`config.mk`:
```
export PLATFORM = asap7
export DESIGN_NAME = mul_mc
export DESIGN_NICKNAME = d
export VERILOG_FILES = /design/src/rtl/mul_mc.sv
export SDC_FILE = /design/constraint.sdc
export NUM_CORES = 1
export LEC_CHECK = 0
export BUFFER_PORTS_ARGS = -buffer_cell BUFx2_ASAP7_75t_R
export CAP_MARGIN = 20
export CELL_PAD_IN_SITES_DETAIL_PLACEMENT = 0
export CELL_PAD_IN_SITES_GLOBAL_PLACEMENT = 2
export CORE_UTILIZATION = 35
export CORNER = TC
export CTS_BUF_LIST = BUFx16f_ASAP7_75t_R
export DETAILED_ROUTE_END_ITERATION = 6
export PLACE_DENSITY = 0.72
export SLEW_MARGIN = 20
export SYNTH_ARGS = -nofsm -noshare
export SYNTH_HDL_FRONTEND = slang
export SYNTH_SLANG_ARGS = --single-unit
```
`constraint.sdc`:
```
# times in ps, capacitances in fF
create_clock -name clk -period 960 [get_ports clk]
set_input_delay 288 -clock clk [delete_from_list [all_inputs] [get_ports clk]]
set_output_delay 288 -clock clk [all_outputs]
set_load 5 [all_outputs]
```
`src/rtl/mul_mc.sv`:
```
// Multicycle shift-add multiplier for RV32M MUL/MULH/MULHSU/MULHU.
// Optional early exit on exhausted multiplier: define MUL_EARLY_EXIT_EN.
module mul_mc #(
    parameter int DATA_WIDTH = 32
) (
    input  logic                  clk,
    input  logic                  rst_n,
    input  logic                  start,
    input  logic [1:0]            op,
    input  logic [DATA_WIDTH-1:0] multiplicand,
    input  logic [DATA_WIDTH-1:0] multiplier,
    output logic [DATA_WIDTH-1:0] result,
    output logic                  ready,
    output logic                  busy
);

    localparam int W  = DATA_WIDTH;
    localparam int CW = $clog2(W);

    typedef enum logic [1:0] {
        IDLE,
        CALC,
        FIN
    } state_t;

    state_t          state;
    logic [1:0]      op_q;
    logic            neg_q;
    logic [W-1:0]    mcand;
    logic [W-1:0]    mplr;
    logic [2*W-1:0]  prod;
    logic [CW-1:0]   count;

    logic            s1;
    logic            s2;
    logic            neg1;
    logic            neg2;
    logic [W-1:0]    abs1;
    logic [W-1:0]    abs2;
    logic            accept;
    logic            zero_op;
    logic [W:0]      sum;
    logic [2*W-1:0]  step_prod;
    logic [W-1:0]    mplr_nx;
    logic            last;
    logic [2*W-1:0]  fin_prod;
    logic [2*W-1:0]  signed_p;

    assign s1      = (op == 2'b01) || (op == 2'b10);
    assign s2      = (op == 2'b01);
    assign neg1    = s1 & multiplicand[W-1];
    assign neg2    = s2 & multiplier[W-1];
    assign abs1    = neg1 ? -multiplicand : multiplicand;
    assign abs2    = neg2 ? -multiplier : multiplier;
    assign accept  = start && !busy;
    assign zero_op = (multiplicand == '0) || (multiplier == '0);

    // The adder carry becomes the top bit of the shifted product.
    assign sum       = {1'b0, prod[2*W-1:W]} + {1'b0, (mplr[0] ? mcand : '0)};
    assign step_prod = {sum, prod[W-1:1]};
    assign mplr_nx   = mplr >> 1;

`ifdef MUL_EARLY_EXIT_EN
    assign last     = (count == CW'(W-1)) || (mplr_nx == '0);
    // count holds the index of the final step; finish the skipped shifts.
    assign fin_prod = prod >> (CW'(W-1) - count);
`else
    assign last     = (count == CW'(W-1));
    assign fin_prod = prod;
`endif

    assign signed_p = neg_q ? -fin_prod : fin_prod;

    always_ff @(posedge clk or negedge rst_n) begin
        if (!rst_n) begin
            state  <= IDLE;
            op_q   <= '0;
            neg_q  <= 1'b0;
            mcand  <= '0;
            mplr   <= '0;
            prod   <= '0;
            count  <= '0;
            result <= '0;
            ready  <= 1'b0;
            busy   <= 1'b0;
        end else begin
            case (state)
                IDLE: begin
                    if (accept) begin
                        op_q  <= op;
                        neg_q <= neg1 ^ neg2;
                        mcand <= abs1;
                        mplr  <= abs2;
                        if (zero_op) begin
                            result <= '0;
                            ready  <= 1'b1;
                        end else begin
                            ready <= 1'b0;
                            busy  <= 1'b1;
                            prod  <= '0;
                            count <= '0;
                            state <= CALC;
                        end
                    end
                end
                CALC: begin
                    prod <= step_prod;
                    mplr <= mplr_nx;
                    if (last) begin
                        state <= FIN;
                    end else begin
                        count <= count + 1'b1;
                    end
                end
                FIN: begin
                    result <= (op_q == 2'b00) ? signed_p[W-1:0]
                                              : signed_p[2*W-1:W];
                    ready  <= 1'b1;
                    busy   <= 1'b0;
                    state  <= IDLE;
                end
                default: state <= IDLE;
            endcase
        end
    end

endmodule
```
Word-level counts from Yosys, hierarchy flattened. Index checks and enable logic that the tools add are counted.

Word-level logic and storage cells: 73. Bits of input ports: 69. Bits in latches: 0. ROM bits: 0. Flip-flop bits (word level): 172. Memories: 0. Output and inout bits: 34. RAM bits: 0.

Multipliers: 0. Mux-type cells: 27. Equal/unequal tests: 10. $lt $le $gt $ge: 0. Shift operators: 0. Add/sub/neg operators: 5. Reductions and logical operators: 18. Divide/modulo/power cells: 0. Bitwise logic cells: 3.

Operators with widths (count): $mux W32 (7); $mux W64 (3); $pmux W32 S2 (2); $pmux W64 S2 (1); $logic_not A32 Y1 (2); $neg A32 Y32 (2); $neg A64 Y64 (1); $add A32 B32 Y33 (1); $mux W5 (3); $reduce_and A3 Y1 (4); $ne A2 B2 Y1 const B (5); $pmux W5 S2 (1); $mux W2 (3); $reduce_and A2 Y1 (3); $add A5 B1 Y5 const B (1); $eq A5 B5 Y1 const B (1); $eq A2 B1 Y1 const B (2); $eq A2 B2 Y1 const B (2); $logic_not A2 Y1 (2); $mux W1 (4); $pmux W1 S2 (2); $pmux W2 S2 (1); $reduce_and A4 Y1 (1); $reduce_bool A2 Y1 (2); 5 further kinds (7).

Longest topological paths before layout. Gate-level depths: netlist of run 1.

Depth after elaboration: 5. Gate-level depth with buffers: 13. Mapped depth without buffers: 10.

Worst setup path before layout of run 1. Ideal clock, no wire load.

Path kind: input port to flip-flop. Start point: input multiplier[3]. End point: register count[3]. Required time: 931.9 ps. Path buffers: 1. Arrival time: 610.4 ps. Cell stages on the path: 9. Setup slack: 321.4 ps. Setup time: 28.1 ps. Cells stage by stage: OR4x1 OR4x1 OR4x1 OR3x1 OA21x2 OA21x2 BUFx6f OA211x2 OAI22x1.

Longest elaborated chain between the ends: 4.

Ends and longest elaborated chain: from (decl) (RTL line 11) `input logic [DATA_WIDTH-1:0] multiplier,`; $logic_not A32 Y1 (RTL line 56) `assign zero_op = (multiplicand == '0) || (multiplier == '0);`; $logic_or A1 B1 Y1 (RTL line 56); $ne A2 B2 Y1 (no source line); $reduce_and A4 Y1 (no source line); to (signal assigned) (RTL line 112) `count <= count + 1'b1;`; to (decl) (RTL line 32) `logic [CW-1:0] count;`.

Every way passes these cells. A chain may end at the register's enable or synchronous reset.

Final worst setup path of run 1.
Start point: input multiplicand[0]. End point: register count[2].

Longest elaborated chain between the ends: 4.

Ends and longest elaborated chain: from (decl) (RTL line 10) `input logic [DATA_WIDTH-1:0] multiplicand,`; $logic_not A32 Y1 (RTL line 56); $logic_or A1 B1 Y1 (RTL line 56); $ne A2 B2 Y1 (no source line); $reduce_and A4 Y1 (no source line).

Every way passes these cells.

==> results of run 1 <==
[state kept, by name, indices dropped and copies added, names as in the netlist]
| signal | flops |
|---|---|
| count | 5 |
| result | 32 |
| mcand | 32 |
| ready | 1 |
| state | 2 |
| neg_q | 1 |
| fin_prod | 64 |
| mplr | 32 |
| op_q | 2 |
| busy | 1 |
[cells by family (layout without fill, tap and decap cells)]
logic type / after synthesis / in the layout
other: 1 / 172
buffers and inverters: 223 / 242
xor gates and xnor gates: 164 / 164
and+or+nand+nor: 437 / 437
adders and majority gates: 15 / 15
DFF: 172 / 172
AOI/OAI and AO/OA: 492 / 492
[worst max-delay path by stage]
stage                     from       end  slack (ps)  cells after the start
6_report       multiplicand[0]  count[2]         255                      9
3_3_place_gp   multiplicand[0]  count[3]         198                      9
2_1_floorplan    multiplier[3]  count[3]         321                      9
3_5_place_dp   multiplicand[0]  count[3]         193                      9
5_1_grt        multiplicand[0]  count[2]         248                      9
4_1_cts        multiplicand[0]  count[2]         258                      9
[cell usage in the layout, fill, tap and decap left out, types with 4 or more instances in the layout]
cell,netlist,final
INVx1,101,102
AND3x1,55,55
AO32x1,45,45
NAND2x1,77,77
BUFx16f,0,17
OA21x2,124,124
OR2x2,28,28
AO22x1,5,5
OAI22x1,54,54
OA31x2,5,5
AND5x1,12,12
OA222x2,9,9
XNOR2x2,104,104
AO31x2,7,7
AO221x1,14,14
NAND3x1,9,9
AND4x1,37,37
BUFx2,117,101
NOR3x1,6,6
MAJx2,14,14
OR3x1,49,49
NOR2x1,58,58
XOR2x2,60,60
TIEHIx1,1,172
AND2x2,80,80
AO21x1,123,123
OAI21x1,49,49
AOI211x1,8,8
INVx3,0,4
BUFx3,3,5
OR4x1,21,21
AOI22x1,4,4
DFFASRHQNx1,172,172
AOI21x1,11,11
AO222x2,12,12
OA211x2,18,18
[cell type report]
type | instances | area (sq um) | area share, %
tie cells | 172 | 7.523 | 3.347
repair buffers | 110 | 8.704 | 3.872
flip-flops and latches | 172 | 65.20 | 29.01
well taps | 178 | 5.190 | 2.309
clock inverters | 14 | 1.414 | 0.6292
clock buffers | 17 | 5.453 | 2.426
inverters | 101 | 4.418 | 1.965
multi-input cells | 1108 | 126.9 | 56.44
[per-layer routing]
| layer | wire length (um) | part of all wire (%) | up-vias | global-route usage, % |
|---|---|---|---|---|
| M3 | 2440 | 47 | 674 | 16.84 |
| M4 | 313 | 6.1 | 79 | 2.363 |
| M1 | - | - | 5555 | - |
| M7 | 0 | 0 | - | 0 |
| M5 | 103 | 2.0 | 0 | 1.865 |
| M2 | 2282 | 44 | 8737 | 22.47 |
| M6 | 0 | 0 | 0 | 0 |
[power groups by stage]
stage               sequential (W)  clock (W)  combinational [W]
finish                    0.000499   0.000227            0.00104
global route              0.000509   0.000238            0.00108
CTS                       0.000498   0.000231            0.00104
detailed placement        0.000501          0            0.00104
global placement          0.000501          0            0.00103
floorplan                 0.000380          0            0.00104
[metrics by stage]
stage / setup slack [ps] / area (sq um) / instances / util, % / hold slack, ps
floorplan: 321.4 / 213.1 / 1675 / - / 54.08
global placement: 198.2 / 217.5 / 1840 / 37.41 / 55.45
detailed placement: 193.2 / 217.5 / 1840 / 37.41 / 56.37
CTS: 258.4 / 224.3 / 1871 / 38.59 / 56.07
global route: 247.5 / 224.8 / 1872 / 38.67 / 57.62
finish: 255.0 / 224.8 / 1872 / 38.67 / 55.68
==> flow_metrics.py, run 1 <==
metrics = {
    "power": {
        "cellPowerDensity_nw_per_um2": 7851,
        "ir_drop_v": 0.001745,
        "pwr-share-clk_pct": 12.9,
        "p_int_w": 0.0009794,
        "power.total_w": 0.001765,
        "leakagePower_nw": 161.6,
        "p_seq_share_pct": 28.3,
        "p_sw_share_pct": 44.50,
        "power_frac_comb_pct": 58.8,
        "power_switching_w": 0.0007853,
    },
    "logic_synthesis": {
        "async_flop_share_pct": 100.0,
        "synth_top_area_cell": "DFFASRHQNx1",
        "ys_types": 43,
        "synth.area.top_cells": "DFFASRHQNx1 32%, XNOR2x2 8.1%, OA21x2 6.2%, AO21x1 5.2%, XOR2x2 4.7%",
        "synth-compound-area-share_pct": 28.03,
        "ys_seq_elements": 172,
        "synth_fa_ha_area_share_pct": 0.9928,
        "ys_seq_area_share_pct": 31.71,
        "yosys_warnings": 1,
        "avgSynthCellArea_sq_um": 0.1367,
        "synth-main-ff-cell": "DFFASRHQNx1",
        "synth_comb_area_leader": "compound AO/OA/AOI/OAI gates",
        "synth-xor-area-share_pct": 12.79,
        "synth_top_area_share_pct": 31.71,
        "yosysMostFrequentCell": "DFFASRHQNx1",
        "synthCells": 1504,
        "syn_area_sq_um": 205.6,
        "synth_common_cells": "172 x DFFASRHQNx1, 124 x OA21x2, 123 x AO21x1, 117 x BUFx2, 104 x XNOR2x2",
        "synth-simple-area-share_pct": 19.90,
    },
    "timing": {
        "clock_skew_ps": 7.474,
        "hold_viol": 0,
        "worst_pin_slew_ps": 237.4,
        "setup_viol": 0,
        "slew_headroom_pct": 25.81,
        "post-route-min-period_ps": 705.0,
        "final_max_slew_viol_count": 0,
        "finalSetupTns_ps": 0,
        "max_freq_mhz": 1418,
        "rsz0062_at_grt": "no",
        "fin_crit_sh_pct": 73.44,
    },
    "routing": {
        "drc": 0,
        "first_iter_violations": 452,
        "vias": 15050,
        "vias_per_cell": 8.037,
        "ant_nets": 0,
        "wl_um": 5139,
        "wl_per_cell_um": 2.745,
        "dr.pass1.iters": 4,
    },
    "critical_path": {
        "r2r_setup_slack_ps": 372,
        "rr_startpoint": "mplr[0]",
        "start_kind": "primary input",
        "worstRegToRegCells": 9,
        "crit_buf_inv": 1,
        "cpMaxStageDelayCell": "OA21x2",
        "critPathCaptureType": "flop",
        "crit_type": "in2reg",
        "reg2reg_to": "fin_prod[62]",
        "cpPeakStageDelay_ps": 83,
        "path_cells": "BUFx2 > OR4x1 > OR3x1 > OR5x1 > OR4x1 > OA21x2 > OA21x2 > OA211x2 > OAI22x1",
        "cp.arrival_ps": 738,
        "critPathTopFamily": "compound AO/OA/AOI/OAI gates",
        "critical_path.max_fanout": 29,
        "cp.required_ps": 993,
    },
    "die": {
        "die_area_sq_um": 688.3,
        "start_util_pct": 35.37,
        "rows": 89,
        "core_sq_um": 581.3,
        "floorplan.io_pins": 103,
        "die_w_um": 26.24,
        "die_h_um": 26.24,
    },
    "placement": {
        "dp_hpwl_um": 3838,
        "place.gp.congestion": 0.5844,
        "io_buffers": 102,
    },
    "final_layout": {
        "fillCellCount": 2951,
        "num_antenna_cells": 0,
        "final_layout_size_suffix_gt1_share_pct": 35.83,
        "area_growth_pct": 9.333,
        "nNetsFinal": 1752,
    },
    "clock_tree": {
        "clock_latency_ps": 66,
        "cts-resized-gates": 0,
        "cts_max_level": 4,
        "clockBufferDepth": 2,
        "cts_tree": "done",
        "numClockSinks": 172,
        "clk_pin_slew_ps": 13,
        "cts-root-buf": "BUFx16f",
        "post-cts-setup-buffers": 0,
        "ctsHoldBuffers": 0,
        "numCtsBuffers": 17,
    },
    "min_path": {
        "worst_hold_path.num_cells": 1,
        "whs_endpoint": "mplr[16]",
        "min_path_type": "reg2reg",
        "worstHoldStart": "mplr[16]",
    },
    "grt": {
        "grt_max_degree": 108,
        "grt_pass1_vias": 13100,
        "grt_overflow": 0,
        "grt_pass1_wl_um": 7714,
        "grt_util_all_layers_pct": 8.899,
    },
    "outcome": {
        "status": "complete, no violations",
    },
    "run": {
        "cap_violations": 0,
    },
}
(Power assumes the default switching activity.)
==> run 2: changes to the inputs <==
--- a/config.mk
+++ b/config.mk
@@ -5,6 +5,7 @@
 export SDC_FILE = /design/constraint.sdc
 export NUM_CORES = 1
 export LEC_CHECK = 0
+export ABC_AREA = 1
 export BUFFER_PORTS_ARGS = -buffer_cell BUFx2_ASAP7_75t_R
 export CAP_MARGIN = 20
 export CELL_PAD_IN_SITES_DETAIL_PLACEMENT = 0
@@ -13,7 +14,7 @@
 export CORNER = TC
 export CTS_BUF_LIST = BUFx16f_ASAP7_75t_R
 export DETAILED_ROUTE_END_ITERATION = 6
-export PLACE_DENSITY = 0.72
+export PLACE_DENSITY = 0.77
 export SLEW_MARGIN = 20
 export SYNTH_ARGS = -nofsm -noshare
 export SYNTH_HDL_FRONTEND = slang
==> constraint.sdc (replaced) <==
# times in ps, capacitances in fF
create_clock -name clk -period 590 [get_ports clk]
set_input_delay 177 -clock clk [delete_from_list [all_inputs] [get_ports clk]]
set_output_delay 177 -clock clk [all_outputs]
set_load 5 [all_outputs]
==> run 2 against run 1 <==
Flip-flop and latch count is the same. Power rose by 85%. Via count up 13%. First-iteration DRC count fell by 29%. Highest routed layer unchanged.
==> flow_metrics.py, run 2 <==
metrics = {
    "outcome": {
        "status": "complete, no violations",
    },
    "logic_synthesis": {
        "synth.area.top_cells": "DFFASRHQNx1 28%, OAI21x1 15%, NAND2x1 10%, NOR2x1 7.4%, AO21x1 5.6%",
        "synth_common_cells": "292 x OAI21x1, 271 x INVx1, 267 x NAND2x1, 197 x NOR2x1, 172 x DFFASRHQNx1",
        "syn_area_sq_um": 231.4,
        "synth-main-ff-cell": "DFFASRHQNx1",
        "avgSynthCellArea_sq_um": 0.1192,
        "synthCells": 1941,
        "ys_seq_area_share_pct": 28.18,
        "synth_top_area_share_pct": 28.18,
        "ys_seq_elements": 172,
        "yosysMostFrequentCell": "OAI21x1",
        "yosys_warnings": 1,
        "ys_types": 36,
        "synth_top_area_cell": "DFFASRHQNx1",
        "async_flop_share_pct": 100.0,
    },
    "clock_tree": {
        "clockBufferDepth": 2,
        "numCtsBuffers": 17,
        "clk_pin_slew_ps": 15,
        "ctsHoldBuffers": 0,
        "clock_latency_ps": 69,
        "post-cts-setup-buffers": 0,
        "cts_max_level": 4,
        "cts-root-buf": "BUFx16f",
        "cts-resized-gates": 0,
        "numClockSinks": 172,
        "cts_tree": "done",
    },
    "die": {
        "die_h_um": 27.71,
        "rows": 94,
        "die_area_sq_um": 768.0,
        "core_sq_um": 651.0,
        "die_w_um": 27.71,
        "start_util_pct": 35.55,
        "floorplan.io_pins": 103,
    },
    "routing": {
        "drc": 0,
        "first_iter_violations": 319,
        "ant_nets": 0,
        "wl_um": 5709,
        "dr.pass1.iters": 3,
        "vias": 16960,
        "wl_per_cell_um": 2.368,
        "vias_per_cell": 7.032,
    },
    "grt": {
        "grt_util_all_layers_pct": 9.103,
        "grt_pass1_vias": 15390,
        "grt_pass1_wl_um": 8618,
        "grt_max_degree": 70,
        "grt_overflow": 0,
    },
    "final_layout": {
        "mostFrequentLayoutCells": "292 x OAI21x1, 269 x INVx1, 267 x NAND2x1",
        "nNetsFinal": 2232,
        "num_antenna_cells": 0,
        "area_growth_pct": 10.69,
        "final_common_cell": "OAI21x1",
        "fillCellCount": 3520,
        "final_area_sq_um": 256.1,
        "final_layout_size_suffix_gt1_share_pct": 16.41,
        "largest_register_ff_count": 64,
    },
    "critical_path": {
        "r2r_setup_slack_ps": 169,
        "path_common_cell": "NOR3x2",
        "critical_path.max_fanout": 26,
        "worstRegToRegCells": 11,
        "critPathTopFamily": "simple AND/OR/NAND/NOR gates",
        "cp.arrival_ps": 498,
        "critPathCaptureType": "flop",
        "path_cells": "BUFx2 > NOR2x1 > NAND3x2 > NOR3x2 > NAND3x1 > NOR3x1 > NOR3x2 > NOR2x2 > BUFx6f > OAI22x1",
        "crit_type": "in2reg",
        "cpMaxStageDelayCell": "NOR3x2",
        "cpPeakStageDelay_ps": 40,
        "cp.depth": 10,
        "start_kind": "primary input",
        "crit_buf_inv": 2,
        "cp.required_ps": 622,
    },
    "timing": {
        "fin_crit_sh_pct": 78.86,
        "rsz0062_at_grt": "no",
        "finalSetupTns_ps": 0,
        "max_freq_mhz": 2149,
        "slew_headroom_pct": 42.15,
        "worst_pin_slew_ps": 185.1,
        "setup_viol": 0,
        "hold_viol": 0,
        "setup_ws_ps": 124.7,
        "clock_skew_ps": 12.60,
        "post-route-min-period_ps": 465.3,
        "final_max_slew_viol_count": 0,
    },
    "placement": {
        "place.gp.congestion": 0.6258,
        "dp_hpwl_um": 4535,
        "io_buffers": 102,
        "place_area_sq_um": 247.9,
        "place_ws_ps": 70.32,
    },
    "run": {
        "cap_violations": 0,
    },
    "power": {
        "cellPowerDensity_nw_per_um2": 12770,
        "power.total_w": 0.003271,
        "leakagePower_nw": 181.4,
        "ir_drop_v": 0.004483,
    },
    "min_path": {
        "worst_hold_path.num_cells": 1,
        "min_path_type": "reg2reg",
    },
}
[run 2: changes by cell type after synthesis, sizes merged, moves of 86 or more]
cell / before / now
OAI21: 49 / 292
NAND2: 77 / 271
INV: 101 / 272
NOR2: 58 / 204
XNOR2: 104 / 11
OA21: 124 / 38
[run 2: routing by layer]
metal | part of all wire, % | vias up | wire length [um] | GRT usage [%]
M7 | 0 | - | 0 | 0
M6 | 0 | 0 | 0 | 0
M5 | 2.1 | 0 | 119 | 2.071
M4 | 5.8 | 92 | 330 | 1.694
M3 | 48 | 669 | 2763 | 17.99
M2 | 44 | 9627 | 2495 | 22.63
M1 | - | 6567 | - | -
[run 2: logic make-up after synthesis]
family | after synthesis | share of synthesized area (%)
buffers and inverters | 368 | 8.613
adder cells (fa/ha/maj) | 1 | 0.08821
AND/OR/NAND/NOR | 743 | 30.60
XOR/XNOR | 64 | 4.436
other | 1 | 0.01890
AO/OA/AOI/OAI | 592 | 28.06
flip-flops | 172 | 28.18
[run 2: final timing paths]
path | from | to
max | multiplier[2] | result[2]
min | mplr[18] | mplr[18]
max reg2reg | mplr[0] | fin_prod[62]
min reg2reg | mplr[18] | mplr[18]
max in group asynchronous | rst_n | mplr[4]
min in group asynchronous | rst_n | result[22]
[run 2: layout make-up]
| type | instances | area [sq um] | area share, % |
|---|---|---|---|
| Timing Repair Buffer | 127 | 10.13 | 3.956 |
| Clock buffer | 17 | 5.453 | 2.129 |
| Tie cell | 172 | 7.523 | 2.937 |
| Multi-Input combinational cell | 1400 | 146.2 | 57.09 |
| Tap cell | 236 | 6.882 | 2.687 |
| Sequential cell | 172 | 65.20 | 25.46 |
| Clock inverter | 15 | 2.770 | 1.082 |
| Inverter | 272 | 11.94 | 4.662 |
[run 2: per-stage QoR]
stage | hold slack, ps | instances | util (%)
floorplan | 53.90 | 2112 | -
global placement | 56.02 | 2379 | 38.08
detailed placement | 56.37 | 2379 | 38.08
CTS | 56.11 | 2411 | 39.35
global route | 57.10 | 2411 | 39.35
finish | 55.73 | 2411 | 39.35
[run 2: power breakdown]
group	internal (W)	leakage (nW)	switching [W]
combinational	0.000765	140	0.00134
sequential	0.000542	30.0	0.000226
clock	0.000216	11.0	0.000178
total	0.00152	181	0.00175
==> run 3: changes to the inputs <==
--- a/config.mk
+++ b/config.mk
@@ -5,7 +5,7 @@
 export SDC_FILE = /design/constraint.sdc
 export NUM_CORES = 1
 export LEC_CHECK = 0
-export ABC_AREA = 1
+export ABC_AREA = 0
 export BUFFER_PORTS_ARGS = -buffer_cell BUFx2_ASAP7_75t_R
 export CAP_MARGIN = 20
 export CELL_PAD_IN_SITES_DETAIL_PLACEMENT = 0
@@ -14,7 +14,7 @@
 export CORNER = TC
 export CTS_BUF_LIST = BUFx16f_ASAP7_75t_R
 export DETAILED_ROUTE_END_ITERATION = 6
-export PLACE_DENSITY = 0.77
+export PLACE_DENSITY = 0.72
 export SLEW_MARGIN = 20
 export SYNTH_ARGS = -nofsm -noshare
 export SYNTH_HDL_FRONTEND = slang
==> constraint.sdc (replaced) <==
# times in ps, capacitances in fF
create_clock -name clk -period 460 [get_ports clk]
set_input_delay 138 -clock clk [delete_from_list [all_inputs] [get_ports clk]]
set_output_delay 138 -clock clk [all_outputs]
set_load 5 [all_outputs]
==> run 3 against run 2 <==
Clock power grew 23%. Setup slack lost 110 ps. Die area shrank 10%. Routed wire length shrank 8.8%. Critical endpoint is now fin_prod[62]. Largest power group unchanged. Count of clock-buffer cells in the layout is the same.
==> flow_metrics.py, run 3 (synthesis gave the netlist of run 1 again) <==
metrics = {
    "placement": {
        "place.gp.congestion": 0.5722,
        "io_buffers": 102,
        "dp_hpwl_um": 4064,
        "place_ws_ps": -40.48,
    },
    "routing": {
        "wl_um": 5204,
        "wl_m3_um": 2523,
        "wl_m2_um": 2280,
        "dr_wl_m4_um": 302,
        "vias": 15430,
        "first_iter_violations": 353,
        "wl_per_cell_um": 2.627,
        "dr.pass1.iters": 4,
        "vias_per_cell": 7.788,
        "ant_nets": 0,
        "drc": 0,
    },
    "final_layout": {
        "area_growth_pct": 14.64,
        "fillCellCount": 2994,
        "largest_register_ff_count": 64,
        "ff_latch_area_sq_um": 65.20,
        "mostFrequentLayoutCells": "172 x DFFASRHQNx1, 172 x TIEHIx1, 124 x OA21x2",
        "num_antenna_cells": 0,
        "final_layout_size_suffix_gt1_share_pct": 39.82,
        "nNetsFinal": 1860,
        "multi_input_area_sq_um": 126.9,
    },
    "power": {
        "ir_drop_v": 0.005420,
        "leakagePower_nw": 178.2,
        "p_sw_share_pct": 43.90,
        "p_int_w": 0.002130,
        "p_seq_share_pct": 24.6,
        "pwr-share-clk_pct": 12.7,
        "power_frac_comb_pct": 62.7,
        "power_switching_w": 0.001667,
        "cellPowerDensity_nw_per_um2": 16110,
    },
    "clock_tree": {
        "clockBufferDepth": 2,
        "clock_latency_ps": 68,
        "cts_tree": "done",
        "cts_max_level": 4,
        "cts-root-buf": "BUFx16f",
        "clk_pin_slew_ps": 13,
        "numCtsBuffers": 17,
        "numClockSinks": 172,
        "ctsHoldBuffers": 0,
    },
    "die": {
        "core_sq_um": 581.3,
        "die_area_sq_um": 688.3,
        "start_util_pct": 35.37,
        "die_w_um": 26.24,
        "rows": 89,
        "floorplan.io_pins": 103,
        "die_h_um": 26.24,
    },
    "critical_path": {
        "endpoint": "fin_prod[62]",
        "critical_path.max_fanout": 27,
        "cpMaxStageDelayCell": "DFFASRHQNx1",
        "cp.arrival_ps": 480,
        "crit_buf_inv": 3,
        "critPathCaptureType": "flop",
        "cp.depth": 10,
        "critPathTopFamily": "compound AO/OA/AOI/OAI gates",
        "cpPeakStageDelay_ps": 85,
        "r2r_setup_slack_ps": 16,
        "rr_startpoint": "mplr[0]",
        "start_kind": "flop",
        "cp-startpoint": "mplr[0]",
        "cp.required_ps": 496,
        "path_cells": "BUFx12 > INVx1 > BUFx3 > OAI21x1 > AO32x1 > AND4x1 > AO211x2 > AO221x1 > XNOR2x2 > OAI22x1",
        "crit_type": "reg2reg",
        "worstRegToRegCells": 10,
        "reg2reg_to": "fin_prod[62]",
    },
    "grt": {
        "grt_pass1_vias": 13760,
        "grt_util_all_layers_pct": 9.019,
        "grt_overflow": 0,
        "grt_max_degree": 77,
        "grt_pass1_wl_um": 7842,
    },
    "timing": {
        "rsz0062_at_grt": "no",
        "setup_viol": 0,
        "hold_viol": 0,
        "post-route-min-period_ps": 443.7,
        "slew_headroom_pct": 48.61,
        "final_max_slew_viol_count": 0,
        "setup_ws_ps": 16.29,
        "finalSetupTns_ps": 0,
        "fin_crit_sh_pct": 96.46,
        "max_freq_mhz": 2254,
        "worst_pin_slew_ps": 164.4,
        "clock_skew_ps": 11.61,
    },
    "run": {
        "cap_violations": 0,
    },
    "min_path": {
        "min_path_type": "reg2reg",
    },
    "outcome": {
        "status": "complete, no violations",
    },
}
==> run 3: worst min path at each step <==
stage	from	to	cells past startpoint
floorplan	mplr[26]	mplr[26]	1
global placement	mplr[26]	mplr[26]	1
detailed placement	mplr[4]	mplr[4]	1
CTS	mplr[10]	mplr[10]	1
global route	mplr[10]	mplr[10]	1
finish	mplr[10]	mplr[10]	1
==> run 3: power groups by stage <==
stage	combinational (W)	clock, W	sequential (W)
2_1_floorplan	0.00217	0	0.000793
3_3_place_gp	0.00236	0	0.000936
3_5_place_dp	0.00237	0	0.000936
4_1_cts	0.00238	0.000491	0.000930
5_1_grt	0.00249	0.000506	0.000949
6_report	0.00238	0.000483	0.000933
==> run 3: timing repair <==
action | 4_1_cts | 5_1_grt
setup buffers | 0 | 2
endpoints found under the setup margin | 0 | 2
resized for setup | 0 | 3
==> run 3: cell type report <==
type,count,share of cell area (%)
Clock buffer,17,2.314
Tap cell,178,2.202
Multi-Input combinational cell,1108,53.85
Tie cell,172,3.192
Timing Repair Buffer,218,8.048
Sequential cell,172,27.66
Inverter,101,1.874
Clock inverter,15,0.8536
==> run 3: through the flow <==
stage | hold WS [ps] | power (W) | instance area (sq um) | util (%) | cells
after floorplan | 54.08 | 0.002964 | 213.3 | - | 1675
after global placement | 55.51 | 0.003298 | 227.4 | 39.12 | 1945
after detailed placement | 56.29 | 0.003307 | 227.4 | 39.12 | 1945
after CTS | 56.04 | 0.003796 | 234.9 | 40.40 | 1977
after global routing | 56.84 | 0.003942 | 235.7 | 40.54 | 1981
final | 55.88 | 0.003796 | 235.7 | 40.54 | 1981
==> run 3: layer usage <==
layer  GRT usage [%]  part of all wire (%)  up-vias
M1                 -                     -     5772
M6                 0                     0        0
M7                 0                     0        -
M2             22.60                    44     8951
M5             2.004                   1.9        0
M4             1.871                   5.8       77
M3             17.55                    48      628
